The PDK used here is IHP SG13G2 with a modified .lib file: the timing, capacitance and power values were changed, while the .lef, .gds and wire RC files are unchanged. All results below are for the modified .lib, and differ from what the original PDK gives.

===== src/rtl/cpu_pkg.sv =====
// Shared definitions for the fetch controller: FSM state encoding and parameter defaults.
package cpu_pkg;

    localparam int unsigned PC_W_DEF    = 8;
    localparam int unsigned INSTR_W_DEF = 16;
    localparam int unsigned PC_INCR_DEF = 4;
    localparam logic [7:0]  RESET_PC_DEF = 8'h00;

    typedef enum logic [1:0] {
        ST_IDLE    = 2'b00,
        ST_FETCH   = 2'b01,
        ST_DELIVER = 2'b10,
        ST_HALTED  = 2'b11
    } state_e;

endpackage


===== src/rtl/pc_fetch_ctrl_if.sv =====
// Bundle of instruction-memory, decode and control signals around the fetch controller.
interface pc_fetch_ctrl_if #(
    parameter int unsigned PC_W    = cpu_pkg::PC_W_DEF,
    parameter int unsigned INSTR_W = cpu_pkg::INSTR_W_DEF
);

    logic               imem_req;
    logic [PC_W-1:0]    imem_addr;
    logic               imem_ack;
    logic [INSTR_W-1:0] imem_rdata;
    logic               instr_valid;
    logic               instr_ready;
    logic [INSTR_W-1:0] instr;
    logic [PC_W-1:0]    instr_pc;
    logic               redirect_valid;
    logic [PC_W-1:0]    redirect_pc;
    logic               halt_req;
    logic               halted;

    // Controller side.
    modport master (
        output imem_req, imem_addr, instr_valid, instr, instr_pc, halted,
        input  imem_ack, imem_rdata, instr_ready, redirect_valid, redirect_pc, halt_req
    );

    // Memory / decode / control side.
    modport slave (
        input  imem_req, imem_addr, instr_valid, instr, instr_pc, halted,
        output imem_ack, imem_rdata, instr_ready, redirect_valid, redirect_pc, halt_req
    );

endinterface


===== src/rtl/pc_fetch_ctrl_pc_incr.sv =====
// Sequential PC step: PC_W-bit add with wrap, carry dropped.
module pc_incr
    import cpu_pkg::*;
#(
    parameter int unsigned PC_W    = PC_W_DEF,
    parameter int unsigned PC_INCR = PC_INCR_DEF
) (
    input  logic [PC_W-1:0] pc_i,
    output logic [PC_W-1:0] pc_next_o
);

    assign pc_next_o = pc_i + PC_W'(PC_INCR);

endmodule


===== src/rtl/pc_fetch_ctrl.sv =====
// Instruction fetch controller: request/ack memory fetch, valid/ready delivery to decode,
// with branch redirect and halt handling.
module pc_fetch_ctrl
    import cpu_pkg::*;
#(
    parameter int unsigned     PC_W     = PC_W_DEF,
    parameter int unsigned     INSTR_W  = INSTR_W_DEF,
    parameter logic [PC_W-1:0] RESET_PC = PC_W'(RESET_PC_DEF),
    parameter int unsigned     PC_INCR  = PC_INCR_DEF
) (
    input  logic            clk,
    input  logic            rst,
    pc_fetch_ctrl_if.master bus
);

    state_e             state_q;
    logic [PC_W-1:0]    pc_q;
    logic [PC_W-1:0]    target_q;
    logic [PC_W-1:0]    instr_pc_q;
    logic [INSTR_W-1:0] instr_q;
    logic               halt_pend_q;
    logic               redir_pend_q;
    logic [PC_W-1:0]    pc_inc;

    pc_incr #(
        .PC_W    (PC_W),
        .PC_INCR (PC_INCR)
    ) u_pc_incr (
        .pc_i      (pc_q),
        .pc_next_o (pc_inc)
    );

    always_ff @(posedge clk or posedge rst) begin
        if (rst) begin
            state_q      <= ST_IDLE;
            pc_q         <= RESET_PC;
            target_q     <= RESET_PC;
            instr_pc_q   <= '0;
            instr_q      <= '0;
            halt_pend_q  <= 1'b0;
            redir_pend_q <= 1'b0;
        end else begin
            if (bus.halt_req && (state_q != ST_HALTED)) begin
                halt_pend_q <= 1'b1;
            end
            case (state_q)
                ST_IDLE: begin
                    if (bus.redirect_valid) begin
                        pc_q <= bus.redirect_pc;
                    end
                    state_q <= ST_FETCH;
                end
                ST_FETCH: begin
                    // A redirect seen during the fetch kills the returning data.
                    if (bus.imem_ack) begin
                        if (redir_pend_q || bus.redirect_valid) begin
                            pc_q         <= bus.redirect_valid ? bus.redirect_pc : target_q;
                            redir_pend_q <= 1'b0;
                        end else begin
                            instr_q    <= bus.imem_rdata;
                            instr_pc_q <= pc_q;
                            state_q    <= ST_DELIVER;
                        end
                    end else if (bus.redirect_valid) begin
                        redir_pend_q <= 1'b1;
                        target_q     <= bus.redirect_pc;
                    end
                end
                ST_DELIVER: begin
                    if (bus.redirect_valid) begin
                        pc_q    <= bus.redirect_pc;
                        state_q <= ST_FETCH;
                    end else if (bus.instr_ready) begin
                        pc_q <= pc_inc;
                        if (halt_pend_q || bus.halt_req) begin
                            halt_pend_q <= 1'b0;
                            state_q     <= ST_HALTED;
                        end else begin
                            state_q <= ST_FETCH;
                        end
                    end
                end
                ST_HALTED: begin
                    if (bus.redirect_valid) begin
                        pc_q    <= bus.redirect_pc;
                        state_q <= ST_FETCH;
                    end
                end
                default: state_q <= ST_IDLE;
            endcase
        end
    end

    // Outputs decode straight from registered state, so reset takes effect without a clock.
    assign bus.imem_req    = (state_q == ST_FETCH);
    assign bus.imem_addr   = pc_q;
    assign bus.instr_valid = (state_q == ST_DELIVER);
    assign bus.instr       = instr_q;
    assign bus.instr_pc    = instr_pc_q;
    assign bus.halted      = (state_q == ST_HALTED);

endmodule


===== src/flat_wrapper.sv =====
// flat-port wrapper written by rule: the top's interface ports become plain ports
module pc_fetch_ctrl_flat import cpu_pkg::*;
#(
    parameter int unsigned     PC_W     = PC_W_DEF,
    parameter int unsigned     INSTR_W  = INSTR_W_DEF,
    parameter logic [PC_W-1:0] RESET_PC = PC_W'(RESET_PC_DEF),
    parameter int unsigned     PC_INCR  = PC_INCR_DEF
)
  (clk, rst, bus_imem_req, bus_imem_addr, bus_instr_valid, bus_instr, bus_instr_pc, bus_halted, bus_imem_ack, bus_imem_rdata, bus_instr_ready, bus_redirect_valid, bus_redirect_pc, bus_halt_req);
  pc_fetch_ctrl_if #(.PC_W(PC_W), .INSTR_W(INSTR_W)) bus_i ();
  input  logic clk;
  input  logic rst;
  output wire logic [$bits(bus_i.imem_req)-1:0] bus_imem_req;
  output wire logic [$bits(bus_i.imem_addr)-1:0] bus_imem_addr;
  output wire logic [$bits(bus_i.instr_valid)-1:0] bus_instr_valid;
  output wire logic [$bits(bus_i.instr)-1:0] bus_instr;
  output wire logic [$bits(bus_i.instr_pc)-1:0] bus_instr_pc;
  output wire logic [$bits(bus_i.halted)-1:0] bus_halted;
  input wire logic [$bits(bus_i.imem_ack)-1:0] bus_imem_ack;
  input wire logic [$bits(bus_i.imem_rdata)-1:0] bus_imem_rdata;
  input wire logic [$bits(bus_i.instr_ready)-1:0] bus_instr_ready;
  input wire logic [$bits(bus_i.redirect_valid)-1:0] bus_redirect_valid;
  input wire logic [$bits(bus_i.redirect_pc)-1:0] bus_redirect_pc;
  input wire logic [$bits(bus_i.halt_req)-1:0] bus_halt_req;
  assign bus_imem_req = bus_i.imem_req;
  assign bus_imem_addr = bus_i.imem_addr;
  assign bus_instr_valid = bus_i.instr_valid;
  assign bus_instr = bus_i.instr;
  assign bus_instr_pc = bus_i.instr_pc;
  assign bus_halted = bus_i.halted;
  assign bus_i.imem_ack = bus_imem_ack;
  assign bus_i.imem_rdata = bus_imem_rdata;
  assign bus_i.instr_ready = bus_instr_ready;
  assign bus_i.redirect_valid = bus_redirect_valid;
  assign bus_i.redirect_pc = bus_redirect_pc;
  assign bus_i.halt_req = bus_halt_req;
  pc_fetch_ctrl #(.PC_W(PC_W), .INSTR_W(INSTR_W), .RESET_PC(RESET_PC), .PC_INCR(PC_INCR)) u_core (.clk(clk), .rst(rst), .bus(bus_i));
endmodule

===== config.mk =====
export PLATFORM = ihp-sg13g2
export DESIGN_NAME = pc_fetch_ctrl_flat
export DESIGN_NICKNAME = d
export VERILOG_FILES = /design/src/rtl/cpu_pkg.sv /design/src/rtl/pc_fetch_ctrl_if.sv /design/src/rtl/pc_fetch_ctrl_pc_incr.sv /design/src/rtl/pc_fetch_ctrl.sv /design/src/flat_wrapper.sv
export SDC_FILE = /design/constraint.sdc
export NUM_CORES = 1
export LEC_CHECK = 0
export BUFFER_PORTS_ARGS = -buffer_cell sg13g2_buf_2
export CAP_MARGIN = 5
export CORE_ASPECT_RATIO = 1.1
export CORE_MARGIN = 18
export CORE_UTILIZATION = 48
export CTS_BUF_LIST = sg13g2_buf_16
export DETAILED_ROUTE_END_ITERATION = 10
export LIB_FILES = /design/modified/sg13g2_stdcell_typ_1p20V_25C.lib
export PLACE_DENSITY = 0.83
export SLEW_MARGIN = 25
export SYNTH_ARGS = -nofsm -noshare
export SYNTH_HDL_FRONTEND = slang
export SYNTH_SLANG_ARGS = --single-unit

===== constraint.sdc =====
create_clock -name clk -period 0.85 [get_ports clk]
set_clock_uncertainty 0.05 [all_clocks]
set_input_delay 0.0425 -clock clk [delete_from_list [all_inputs] [get_ports clk]]
set_output_delay 0.0425 -clock clk [all_outputs]
set_load 0.01 [all_outputs]

===== ihp-sg13g2_excerpts/config.mk =====
# Some lines of ihp-sg13g2/config.mk
# A value set with ?= is a default, which the design's own settings replace.
export DONT_USE_CELLS += \
sg13g2_lgcp_1 \
sg13g2_sighold \
sg13g2_slgcp_1 \
sg13g2_dfrbp_2
export CORE_MARGIN ?= 17.5
export PLACE_DENSITY ?= 0.65
export MIN_ROUTING_LAYER    ?= Metal2
export MAX_ROUTING_LAYER    ?= Metal5

===== ihp-sg13g2_excerpts/tech.lef =====
# Some lines of ihp-sg13g2/lef/sg13g2_tech.lef
LAYER Metal2
  TYPE ROUTING ;
  DIRECTION VERTICAL ;
  PITCH 0.48 ;
  WIDTH 0.20 ;
END Metal2
LAYER Metal3
  TYPE ROUTING ;
  DIRECTION HORIZONTAL ;
  PITCH 0.42 ;
  WIDTH 0.20 ;
END Metal3
LAYER Metal4
  TYPE ROUTING ;
  DIRECTION VERTICAL ;
  PITCH 0.48 ;
  WIDTH 0.20 ;
END Metal4
LAYER Metal5
  TYPE ROUTING ;
  DIRECTION HORIZONTAL ;
  PITCH 0.42 ;
  WIDTH 0.20 ;
END Metal5
# Some lines of ihp-sg13g2/lef/sg13g2_stdcell.lef
SITE CoreSite
  CLASS CORE ;
  SIZE 0.48 BY 3.78 ;
END CoreSite

===== ihp-sg13g2_excerpts/setRC.tcl =====
# Some lines of ihp-sg13g2/setRC.tcl
# kohm/um and pF/um, for estimates until the routed wires are extracted.
set_layer_rc -layer Metal2 -resistance 2.53519E-03 -capacitance 1.69121E-04
set_layer_rc -layer Metal3 -resistance 1.54329E-03 -capacitance 1.82832E-04
set_layer_rc -layer Metal4 -resistance 6.31424E-04 -capacitance 1.66454E-04
set_layer_rc -layer Metal5 -resistance 6.84051E-04 -capacitance 8.57431E-05
set_wire_rc -signal -resistance 2.07259E-03 -capacitance 1.73072E-04
set_wire_rc -clock -resistance 2.48603E-03 -capacitance 1.44812E-04

===== ihp-sg13g2_excerpts/modified/cells.lib =====
/* Modified .lib (not the original IHP SG13G2 values) */
/* Excerpt of the modified library that the flow read. It holds, for a selection of cell families,
   the type with the most total area after synthesis. Some cells of the worst setup path after
   synthesis are included. Delay tables are given for some arcs of that path, cut to the rows and
   columns near its slews and loads. Of an arc's conditions, only those that set its delay on the
   path are kept. The other tables are samples, cut to their first index points. Other cells,
   attributes and tables are omitted. */
/* /design/modified/sg13g2_stdcell_typ_1p20V_25C.lib (modified) */
library (sg13g2_stdcell_typ_1p20V_25C) {
  delay_model : table_lookup;
  capacitive_load_unit (1,pf);
  leakage_power_unit : "1pW";
  time_unit : "1ns";
  voltage_unit : "1V";
  input_threshold_pct_fall : 50;
  input_threshold_pct_rise : 50;
  nom_voltage : 1.2;
  output_threshold_pct_fall : 50;
  output_threshold_pct_rise : 50;
  slew_lower_threshold_pct_fall : 20;
  slew_lower_threshold_pct_rise : 20;
  slew_upper_threshold_pct_fall : 80;
  slew_upper_threshold_pct_rise : 80;
  power_lut_template (POWER_7x7ds1) {
    variable_1 : input_transition_time;
    variable_2 : total_output_net_capacitance;
  }
  lu_table_template (TIMING_DELAY_7x7ds1) {
    variable_1 : input_net_transition;
    variable_2 : total_output_net_capacitance;
  }
  power_lut_template (passive_POWER_7x1ds1) {
    variable_1 : input_transition_time;
  }
  cell (sg13g2_a221oi_1) {
    area : 14.5152;
    cell_leakage_power : 104.185;
    pin (Y) {
      direction : "output";
      function : "!((A1*A2)+(B1*B2)+C1)";
      max_capacitance : 0.3;
      timing () {
        related_pin : "A1";
        timing_sense : negative_unate;
        timing_type : combinational;
        cell_rise (TIMING_DELAY_7x7ds1) {
          index_1 ("0.0186, 0.0966, 0.174");
          index_2 ("0.001, 0.0234, 0.039");
          values ( \
            "0.118537, 0.341159, 0.493862", \
            "0.150002, 0.374958, 0.528041", \
            "0.17184, 0.400436, 0.553844" \
          );
        }
      }
    }
    pin (A1) {
      direction : "input";
      capacitance : 0.00275889;
      rise_capacitance : 0.00273536;
      fall_capacitance : 0.00278242;
    }
    pin (A2) {
      direction : "input";
      capacitance : 0.0027923;
      rise_capacitance : 0.00283721;
      fall_capacitance : 0.0027474;
    }
    pin (B1) {
      direction : "input";
      capacitance : 0.00271981;
      rise_capacitance : 0.00271208;
      fall_capacitance : 0.00272755;
    }
    pin (B2) {
      direction : "input";
      capacitance : 0.00280915;
      rise_capacitance : 0.00286928;
      fall_capacitance : 0.00274902;
    }
    pin (C1) {
      direction : "input";
      capacitance : 0.00265599;
      rise_capacitance : 0.00272803;
      fall_capacitance : 0.00258394;
    }
  }
  cell (sg13g2_and3_1) {
    area : 12.7008;
    cell_leakage_power : 101.197;
    pin (X) {
      direction : "output";
      function : "(A*B*C)";
      max_capacitance : 0.3;
    }
    pin (A) {
      direction : "input";
      capacitance : 0.00240893;
      rise_capacitance : 0.00240217;
      fall_capacitance : 0.00241569;
    }
    pin (B) {
      direction : "input";
      capacitance : 0.00238869;
      rise_capacitance : 0.0024287;
      fall_capacitance : 0.00234868;
    }
    pin (C) {
      direction : "input";
      capacitance : 0.00239636;
      rise_capacitance : 0.00244778;
      fall_capacitance : 0.00234493;
    }
  }
  cell (sg13g2_and4_1) {
    area : 14.5152;
    pin (X) {
      direction : "output";
      function : "(A*B*C*D)";
      max_capacitance : 0.3;
      timing () {
        related_pin : "D";
        timing_sense : positive_unate;
        timing_type : combinational;
        cell_rise (TIMING_DELAY_7x7ds1) {
          index_1 ("0.0186, 0.0966, 0.174");
          index_2 ("0.001, 0.0234");
          values ( \
            "0.153636, 0.244766", \
            "0.184381, 0.275933", \
            "0.206962, 0.299664" \
          );
        }
      }
    }
    pin (A) {
      direction : "input";
      capacitance : 0.00225128;
      rise_capacitance : 0.00223858;
      fall_capacitance : 0.00226398;
    }
    pin (B) {
      direction : "input";
      capacitance : 0.002371;
      rise_capacitance : 0.00240375;
      fall_capacitance : 0.00233824;
    }
    pin (C) {
      direction : "input";
      capacitance : 0.00236663;
      rise_capacitance : 0.00240822;
      fall_capacitance : 0.00232504;
    }
    pin (D) {
      direction : "input";
      capacitance : 0.00237419;
      rise_capacitance : 0.00242475;
      fall_capacitance : 0.00232362;
    }
  }
  cell (sg13g2_buf_16) {
    area : 45.36;
    cell_leakage_power : 706.549;
    pin (X) {
      direction : "output";
      function : "A";
      max_capacitance : 4.8;
      timing () {
        related_pin : "A";
        timing_sense : positive_unate;
        timing_type : combinational;
        cell_rise (TIMING_DELAY_7x7ds1) {
          index_1 ("0.0186, 0.0966");
          index_2 ("0.001, 0.3744, 0.624");
          values ( \
            "0.051492, 0.119547, 0.160083", \
            "0.0861212, 0.155274, 0.195724" \
          );
        }
      }
    }
    pin (A) {
      direction : "input";
      capacitance : 0.0160269;
      rise_capacitance : 0.0162957;
      fall_capacitance : 0.0157582;
    }
  }
  cell (sg13g2_buf_8) {
    area : 23.5872;
    pin (X) {
      direction : "output";
      function : "A";
      max_capacitance : 2.4;
      timing () {
        related_pin : "A";
        timing_sense : positive_unate;
        timing_type : combinational;
        cell_rise (TIMING_DELAY_7x7ds1) {
          index_1 ("0.0186, 0.0966");
          index_2 ("0.001, 0.1872, 0.312");
          values ( \
            "0.0514008, 0.118414, 0.158772", \
            "0.0861842, 0.154279, 0.1945" \
          );
        }
      }
    }
    pin (A) {
      direction : "input";
      capacitance : 0.00805183;
      rise_capacitance : 0.00818632;
      fall_capacitance : 0.00791736;
    }
  }
  cell (sg13g2_dfrbpq_1) {
    area : 48.9888;
    cell_leakage_power : 239.943;
    pin (Q) {
      direction : "output";
      function : "IQ";
      max_capacitance : 0.3;
      timing () {
        related_pin : "CLK";
        timing_sense : non_unate;
        timing_type : rising_edge;
        cell_rise (TIMING_DELAY_7x7ds1) {
          index_1 ("0.0186, 0.0966, 0.174");
          index_2 ("0.001, 0.0234, 0.039");
          values ( \
            "0.112545, 0.15952, 0.190708", \
            "0.139596, 0.186985, 0.218256", \
            "0.158077, 0.20538, 0.236643" \
          );
        }
      }
    }
    pin (CLK) {
      direction : "input";
      capacitance : 0.00218805;
      rise_capacitance : 0.00234579;
      fall_capacitance : 0.00200402;
      internal_power () {
        rise_power (passive_POWER_7x1ds1) {
          index_1 ("0.0186, 0.0966");
          values ( \
            "0.0113782, 0.0109803" \
          );
        }
      }
    }
    pin (D) {
      direction : "input";
      capacitance : 0.0011215;
      rise_capacitance : 0.00111353;
      fall_capacitance : 0.00112948;
    }
    pin (RESET_B) {
      direction : "input";
      capacitance : 0.00401846;
      rise_capacitance : 0.00402631;
      fall_capacitance : 0.00401192;
    }
    ff (IQ,IQN) {
      clear : "RESET_B'";
      clocked_on : "CLK";
      next_state : "D";
    }
  }
  cell (sg13g2_inv_1) {
    area : 5.4432;
    cell_leakage_power : 47.8824;
    pin (Y) {
      direction : "output";
      function : "!(A)";
      max_capacitance : 0.3;
      timing () {
        related_pin : "A";
        timing_sense : negative_unate;
        timing_type : combinational;
        cell_rise (TIMING_DELAY_7x7ds1) {
          index_1 ("0.0186, 0.0966");
          index_2 ("0.001, 0.0234");
          values ( \
            "0.0180969, 0.0747093", \
            "0.0350534, 0.112094" \
          );
        }
      }
    }
    pin (A) {
      direction : "input";
      capacitance : 0.00298215;
      rise_capacitance : 0.00303597;
      fall_capacitance : 0.00292834;
    }
  }
  cell (sg13g2_mux2_1) {
    area : 18.144;
    cell_leakage_power : 115.779;
    pin (X) {
      direction : "output";
      function : "(!S*A0)+(S*A1)";
      max_capacitance : 0.3;
      timing () {
        related_pin : "S";
        timing_sense : negative_unate;
        timing_type : combinational;
        when : "(A0 * !A1)";
        cell_fall (TIMING_DELAY_7x7ds1) {
          index_1 ("0.0186, 0.0966, 0.174");
          index_2 ("0.001, 0.0234");
          values ( \
            "0.146923, 0.216965", \
            "0.182312, 0.252277", \
            "0.204862, 0.274702" \
          );
        }
      }
      internal_power () {
        related_pin : "S";
        rise_power (POWER_7x7ds1) {
          index_1 ("0.0186, 0.0966, 0.174");
          index_2 ("0.001, 0.0234, 0.039");
          values ( \
            "0.00943984, 0.00983566, 0.00986426", \
            "0.00934485, 0.0097206, 0.00978134", \
            "0.0093124, 0.00961452, 0.00967858" \
          );
        }
      }
    }
    pin (A0) {
      direction : "input";
      capacitance : 0.00211322;
      rise_capacitance : 0.00214549;
      fall_capacitance : 0.00208094;
    }
    pin (A1) {
      direction : "input";
      capacitance : 0.0021923;
      rise_capacitance : 0.00222444;
      fall_capacitance : 0.00216016;
    }
    pin (S) {
      direction : "input";
      capacitance : 0.00383824;
      rise_capacitance : 0.00387341;
      fall_capacitance : 0.00380306;
    }
  }
  cell (sg13g2_nand2_1) {
    area : 7.2576;
    cell_leakage_power : 43.8726;
    pin (Y) {
      direction : "output";
      function : "!(A*B)";
      max_capacitance : 0.3;
      timing () {
        related_pin : "A";
        timing_sense : negative_unate;
        timing_type : combinational;
        cell_rise (TIMING_DELAY_7x7ds1) {
          index_1 ("0.0186, 0.0966, 0.174");
          index_2 ("0.001, 0.0234");
          values ( \
            "0.0213549, 0.0816487", \
            "0.0410833, 0.121742", \
            "0.0509285, 0.15351" \
          );
        }
      }
    }
    pin (A) {
      direction : "input";
      capacitance : 0.00256848;
      rise_capacitance : 0.0026056;
      fall_capacitance : 0.00253136;
    }
    pin (B) {
      direction : "input";
      capacitance : 0.00265053;
      rise_capacitance : 0.00275547;
      fall_capacitance : 0.00254558;
    }
  }
  cell (sg13g2_nor2_1) {
    area : 7.2576;
    cell_leakage_power : 51.4126;
    pin (Y) {
      direction : "output";
      function : "!(A+B)";
      max_capacitance : 0.3;
    }
    pin (A) {
      direction : "input";
      capacitance : 0.00252376;
      rise_capacitance : 0.00250011;
      fall_capacitance : 0.00254742;
    }
    pin (B) {
      direction : "input";
      capacitance : 0.00242282;
      rise_capacitance : 0.002484;
      fall_capacitance : 0.00236163;
    }
  }
  cell (sg13g2_nor2b_2) {
    area : 12.7008;
    pin (Y) {
      direction : "output";
      function : "!(A+!B_N)";
      max_capacitance : 0.6;
      timing () {
        related_pin : "B_N";
        timing_sense : positive_unate;
        timing_type : combinational;
        cell_rise (TIMING_DELAY_7x7ds1) {
          index_1 ("0.0186, 0.0966");
          index_2 ("0.001, 0.0468");
          values ( \
            "0.075415, 0.205423", \
            "0.111921, 0.242042" \
          );
        }
      }
    }
    pin (A) {
      direction : "input";
      capacitance : 0.00470747;
      rise_capacitance : 0.00483722;
      fall_capacitance : 0.00457772;
    }
    pin (B_N) {
      direction : "input";
      capacitance : 0.00222479;
      rise_capacitance : 0.00226177;
      fall_capacitance : 0.00218781;
    }
  }
  cell (sg13g2_o21ai_1) {
    area : 9.072;
    cell_leakage_power : 68.3856;
    pin (Y) {
      direction : "output";
      function : "!((A1+A2)*B1)";
      max_capacitance : 0.3;
      timing () {
        related_pin : "A1";
        timing_sense : negative_unate;
        timing_type : combinational;
        cell_rise (TIMING_DELAY_7x7ds1) {
          index_1 ("0.0186, 0.0966");
          index_2 ("0.001, 0.0234, 0.039");
          values ( \
            "0.0494627, 0.165484, 0.244928", \
            "0.0705577, 0.189464, 0.269117" \
          );
        }
      }
      internal_power () {
        related_pin : "B1";
        rise_power (POWER_7x7ds1) {
          index_1 ("0.0186, 0.0966, 0.174");
          index_2 ("0.001, 0.0234, 0.039");
          values ( \
            "0.00265826, 0.00346437, 0.0034524", \
            "0.00241752, 0.00309389, 0.00315506", \
            "0.00265026, 0.00286683, 0.00308086" \
          );
        }
      }
    }
    pin (A1) {
      direction : "input";
      capacitance : 0.00249495;
      rise_capacitance : 0.00256349;
      fall_capacitance : 0.0024264;
    }
    pin (A2) {
      direction : "input";
      capacitance : 0.00247204;
      rise_capacitance : 0.00261038;
      fall_capacitance : 0.00233371;
    }
    pin (B1) {
      direction : "input";
      capacitance : 0.00237513;
      rise_capacitance : 0.00244172;
      fall_capacitance : 0.00230853;
    }
  }
  cell (sg13g2_or2_1) {
    area : 9.072;
    cell_leakage_power : 50.5538;
    pin (X) {
      direction : "output";
      function : "(A+B)";
      max_capacitance : 0.3;
      timing () {
        related_pin : "A";
        timing_sense : positive_unate;
        timing_type : combinational;
        cell_rise (TIMING_DELAY_7x7ds1) {
          index_1 ("0.0186, 0.0966, 0.174");
          index_2 ("0.001, 0.0234");
          values ( \
            "0.0394567, 0.0856387", \
            "0.0654713, 0.11202", \
            "0.0822479, 0.129405" \
          );
        }
      }
    }
    pin (A) {
      direction : "input";
      capacitance : 0.00207375;
      rise_capacitance : 0.00206581;
      fall_capacitance : 0.00208168;
    }
    pin (B) {
      direction : "input";
      capacitance : 0.00192958;
      rise_capacitance : 0.00197313;
      fall_capacitance : 0.00188603;
    }
  }
  cell (sg13g2_xnor2_1) {
    area : 14.5152;
    cell_leakage_power : 111.017;
    pin (Y) {
      direction : "output";
      function : "!(A^B)";
      max_capacitance : 0.3;
      timing () {
        related_pin : "A";
        timing_sense : non_unate;
        timing_type : combinational;
        cell_rise (TIMING_DELAY_7x7ds1) {
          index_1 ("0.0186, 0.0966, 0.174");
          index_2 ("0.001, 0.0234, 0.039");
          values ( \
            "0.0478686, 0.164045, 0.243185", \
            "0.0721053, 0.192353, 0.271814", \
            "0.0871615, 0.216803, 0.29695" \
          );
        }
      }
    }
    pin (A) {
      direction : "input";
      capacitance : 0.00432878;
      rise_capacitance : 0.00435433;
      fall_capacitance : 0.00430322;
    }
    pin (B) {
      direction : "input";
      capacitance : 0.003918;
      rise_capacitance : 0.0039344;
      fall_capacitance : 0.0039016;
    }
  }
}

# results with the modified .lib
; Cells and area after synthesis, for the excerpt's cell types
[synth_cell_usage]
columns = cell, n, total_area_um2
row1 = dfrbpq_1, 44, 2155.5
row2 = mux2_1, 36, 653.2
row3 = o21ai_1, 14, 127.0
row4 = buf_16, 2, 90.7
row5 = a221oi_1, 6, 87.1
row6 = nor2_1, 10, 72.6
row7 = nand2_1, 8, 58.1
row8 = inv_1, 10, 54.4
row9 = buf_8, 2, 47.2
row10 = or2_1, 5, 45.4
row11 = xnor2_1, 2, 29.0
row12 = and3_1, 2, 25.4
row13 = and4_1, 1, 14.5
row14 = nor2b_2, 1, 12.7
row15 = types not in the excerpt (13), 42, 428.0
row16 = total, 185, 3900.7

; Slew, load and delay along the worst setup path after synthesis
; Ideal clock, no wire load.
[synth_path_start]
path_type = reg2reg
launch_clk_at_ns = 0.0000
[synth_arcs]
columns = cell, pins, edges, input_transition_ns, load_cap_pF, arc_delay_ns, t_out_ns
row1 = dfrbpq_1, CLK to Q, rise to rise, 0.0000, 0.0114, 0.1279, 0.1279
row2 = nor2b_2, B_N to Y, rise to rise, 0.0411, 0.0082, 0.1064, 0.2342
row3 = buf_8, A to X, rise to rise, 0.0524, 0.0343, 0.0785, 0.3128
row4 = and4_1, D to X, rise to rise, 0.0293, 0.0082, 0.1871, 0.4999
row5 = buf_8, A to X, rise to rise, 0.0646, 0.0558, 0.0918, 0.5918
row6 = buf_16, A to X, rise to rise, 0.0392, 0.0387, 0.0675, 0.6593
row7 = mux2_1, S to X, rise to fall, 0.0226, 0.0011, 0.1491, 0.8084
[synth_path_end]
arrival_time_ns = 0.8084
required_time_ns = 0.7121
slack_ns = -0.0964

# results with the modified .lib
==> flow_summary_export.csv <==
group,metric,value,unit
sta,max_freq,989,MHz
pwr,comb_power_share,0.272,
placement,io_buffer_count,64,
layout,drive_above_1_share,0.343,
layout,nFillCells,324,
die,core,7750,µm²
synthesis,synth_area_leaders,"dfrbpq_1 55%, mux2_1 17%, o21ai_1 3.3%, buf_16 2.3%, a221oi_1 2.2%",
die,die_x,122,µm
pwr,pwr-share-clk,0.263,
sta,finalHoldViolCount,0,
pwr,p_sw,1.86,mW
critical_path,worstPathMaxFanout,7,
pwr,switching_share,0.194,
global_route,grt_pass1_vias,1881,
placement,placed_cells,290,
critical_path,path_class,"reg2reg",
sta,worst_pin_slew,0.191,ns
pwr,p_int,7.74,mW
synthesis,ys_types,27,
detailed_routing,wl,8400,µm
critical_path,critPathLaunchType,"register",
layout,diodes,0,
global_route,grt_use_metal2,0.175,
synthesis,yosysMostFrequentCell,"dfrbpq_1",
clocking,cts_buffer_depth,2,
detailed_routing,via_count,1879,
clocking,clockRootBuffer,"buf_16",
synthesis,syn-num-nets,215,
die,initial_utilization,0.503,
critical_path,crit_required,0.86,ns
status,status,"complete, but fails checks",
sta,grt_setup_unrepaired,"yes",
pwr,power_density,1720,nW/µm²
die,num_rows,24,
clocking,clock-sinks,44,
layout,design_area,5580,µm²
global_route,grt_max_degree,9,
placement,placed_cell_area,4730,µm²
layout,syn_to_final_growth,43.0,%
synthesis,syn_area_per_cell,21.1,µm²
job,cap_violations,0,
synthesis,synth_common_cells,"44 x dfrbpq_1, 36 x mux2_1, 14 x o21ai_1",
clocking,clkTransAtPathRegs,0.02,ns
layout,fin_nets,352,
detailed_routing,drc,0,
sta,fanout_violations,0,
synthesis,synthFlopType,"dfrbpq_1",
global_route,metal4_usage,0,
pwr,p_total,9.60,mW
synthesis,ys_ff_latch,44,
hold_path,hp-class,"in2reg",
die,tap-cell-count,0,
global_route,antenna_found_initial,0,
clocking,cts_max_level,3,
critical_path,r2r_slack,-0.16,ns
synthesis,yosysTopAreaCellShare,0.553,
synthesis,netlist_area,3900,µm²
critical_path,cp.arrival,1.02,ns
global_route,use_metal3,0.108,
global_route,grt_pass1_wl,12300,µm
die,chipHeight,131,µm
placement,hpwl,6160,µm
global_route,gr-total-overflow,0,
pwr,leakagePower,106,nW
detailed_routing,drt_iter0_markers,129,
synthesis,synth_top_cell_by_area,"dfrbpq_1",
detailed_routing,ant_nets,0,
detailed_routing,dr.pass1.iters,4,
die,dieArea,15900,µm²
clocking,cts_buffers,9,
synthesis,ys_warn_count,1,
critical_path,cp-end-kind,"register",
synthesis,netlist_instances,185,
status,violations,"negative setup slack",
sta,maxSlewViolCount,0,
detailed_routing,wire_per_inst,25.7,µm
pwr,p_seq_frac,0.464,
detailed_routing,vias_per_cell,5.75,
placement,routabilityCongestion,0.505,
pwr,vdd_drop_max,0.0150,V
layout,final_cells,327,
sta,post-route-period-util,1.19,
clocking,cts_tree,"done",
synthesis,seq_area_frac_synth,0.553,
sta,max_slew_margin,0.924,
die,io_pins,65,
global_route,grt_usage,0.0692,
global_route,busiest_layer,"Metal2",
sta,holdWs,0.0200,ns
sta,fin_crit,1.01,ns
clocking,clk_latency,0.14,ns
sta,fin_ws,-0.161,ns
sta,setup_viol,39,
## repair_timing
action | 4_1_cts | 5_1_grt
resized for setup | 11 | 20
endpoints found under the hold margin | 1 | 0
pin swaps | 11 | 11
setup buffers | 10 | 13
setup endpoints to repair | 40 | 43
hold buffers | 1 | 0
## power by group through the flow
stage               sequential [mW]  combinational [mW]  clock [mW]
floorplan                      4.57                1.14           0
global placement               4.45                2.26           0
detailed placement             4.47                2.33           0
CTS                            4.47                2.43        2.55
global route                   4.56                2.84        2.63
finish                         4.46                2.62        2.53
## critical path, cell delays in order, from the launching register on
cell and delay (ns):
dfrbpq_2 0.13, buf_8 0.07, xnor2_1 0.11, a221oi_1 0.17, buf_2 0.11, nand4_1 0.10, a21oi_1 0.13, a21oi_1 0.05
## metrics by stage
| step | TNS, ns | util | setup slack (ns) |
|---|---|---|---|
| final | -3.95 | 0.720 | -0.161 |
| after global routing | -6.03 | 0.720 | -0.252 |
| after CTS | -2.80 | 0.685 | -0.0963 |
| after detailed placement | -3.41 | 0.611 | -0.139 |
| after global placement | -2.45 | 0.611 | -0.108 |
| after floorplan | -1.16 | - | -0.0598 |
## area by class of cell
type	instances	area [µm²]	share of cell area
Clock buffer	9	408	0.0732
Timing Repair Buffer	135	1400	0.251
Clock inverter	7	38.1	0.00683
Multi-Input combinational cell	122	1520	0.272
Sequential cell	44	2160	0.387
Inverter	10	56.2	0.0101
## layout by cell type (no fill, tap or decap), drive strengths merged
cell / instances
buf: 143
dfrbpq: 44
mux2: 36
inv: 17
o21ai: 14
nor2: 11
a21oi: 9
nand2: 8
a22oi: 6
nand2b: 6
a221oi: 6
nor2b: 6
or2: 5
nand3: 3
a21o: 3
and2: 2
xnor2: 2
and3: 2
and4: 1
nor3: 1
nand4: 1
dlygate4sd3: 1
## metal layers
layer	up-vias	routed length, µm
Metal5	-	0
Metal4	0	532
Metal3	76	3490
Metal2	831	4380
Metal1	972	-
## cells by family after synthesis
family / share of synthesized area
mux: 0.167
xor+xnor: 0.00744
flops: 0.553
compound gates: 0.105
simple gates: 0.104
buf+inv: 0.0637
## flip-flops by register name, summed over array words and instances (netlist names)
signal,cells
u_core.bus.instr,16
u_core.bus.imem_addr,8
u_core.bus.instr_pc,8
u_core.target_q,8
u_core.state_q,2
u_core.halt_pend_q,1
u_core.redir_pend_q,1
## path summary, 6_finish.rpt
check / start / endpoint / cells past startpoint
worst min-delay path: bus_imem_rdata[2] / u_core.bus.instr[2] / 2
worst max-delay path: u_core.state_q[0] / u_core.bus.imem_addr[7] / 7
worst max register to register: u_core.state_q[0] / u_core.bus.imem_addr[7] / 7
worst min register to register: u_core.target_q[3] / u_core.target_q[3] / 2
min in group asynchronous: rst / u_core.target_q[3] / 2
max in group asynchronous: rst / u_core.bus.instr[4] / 3
Note: power is estimated with default switching activity, not from simulation.
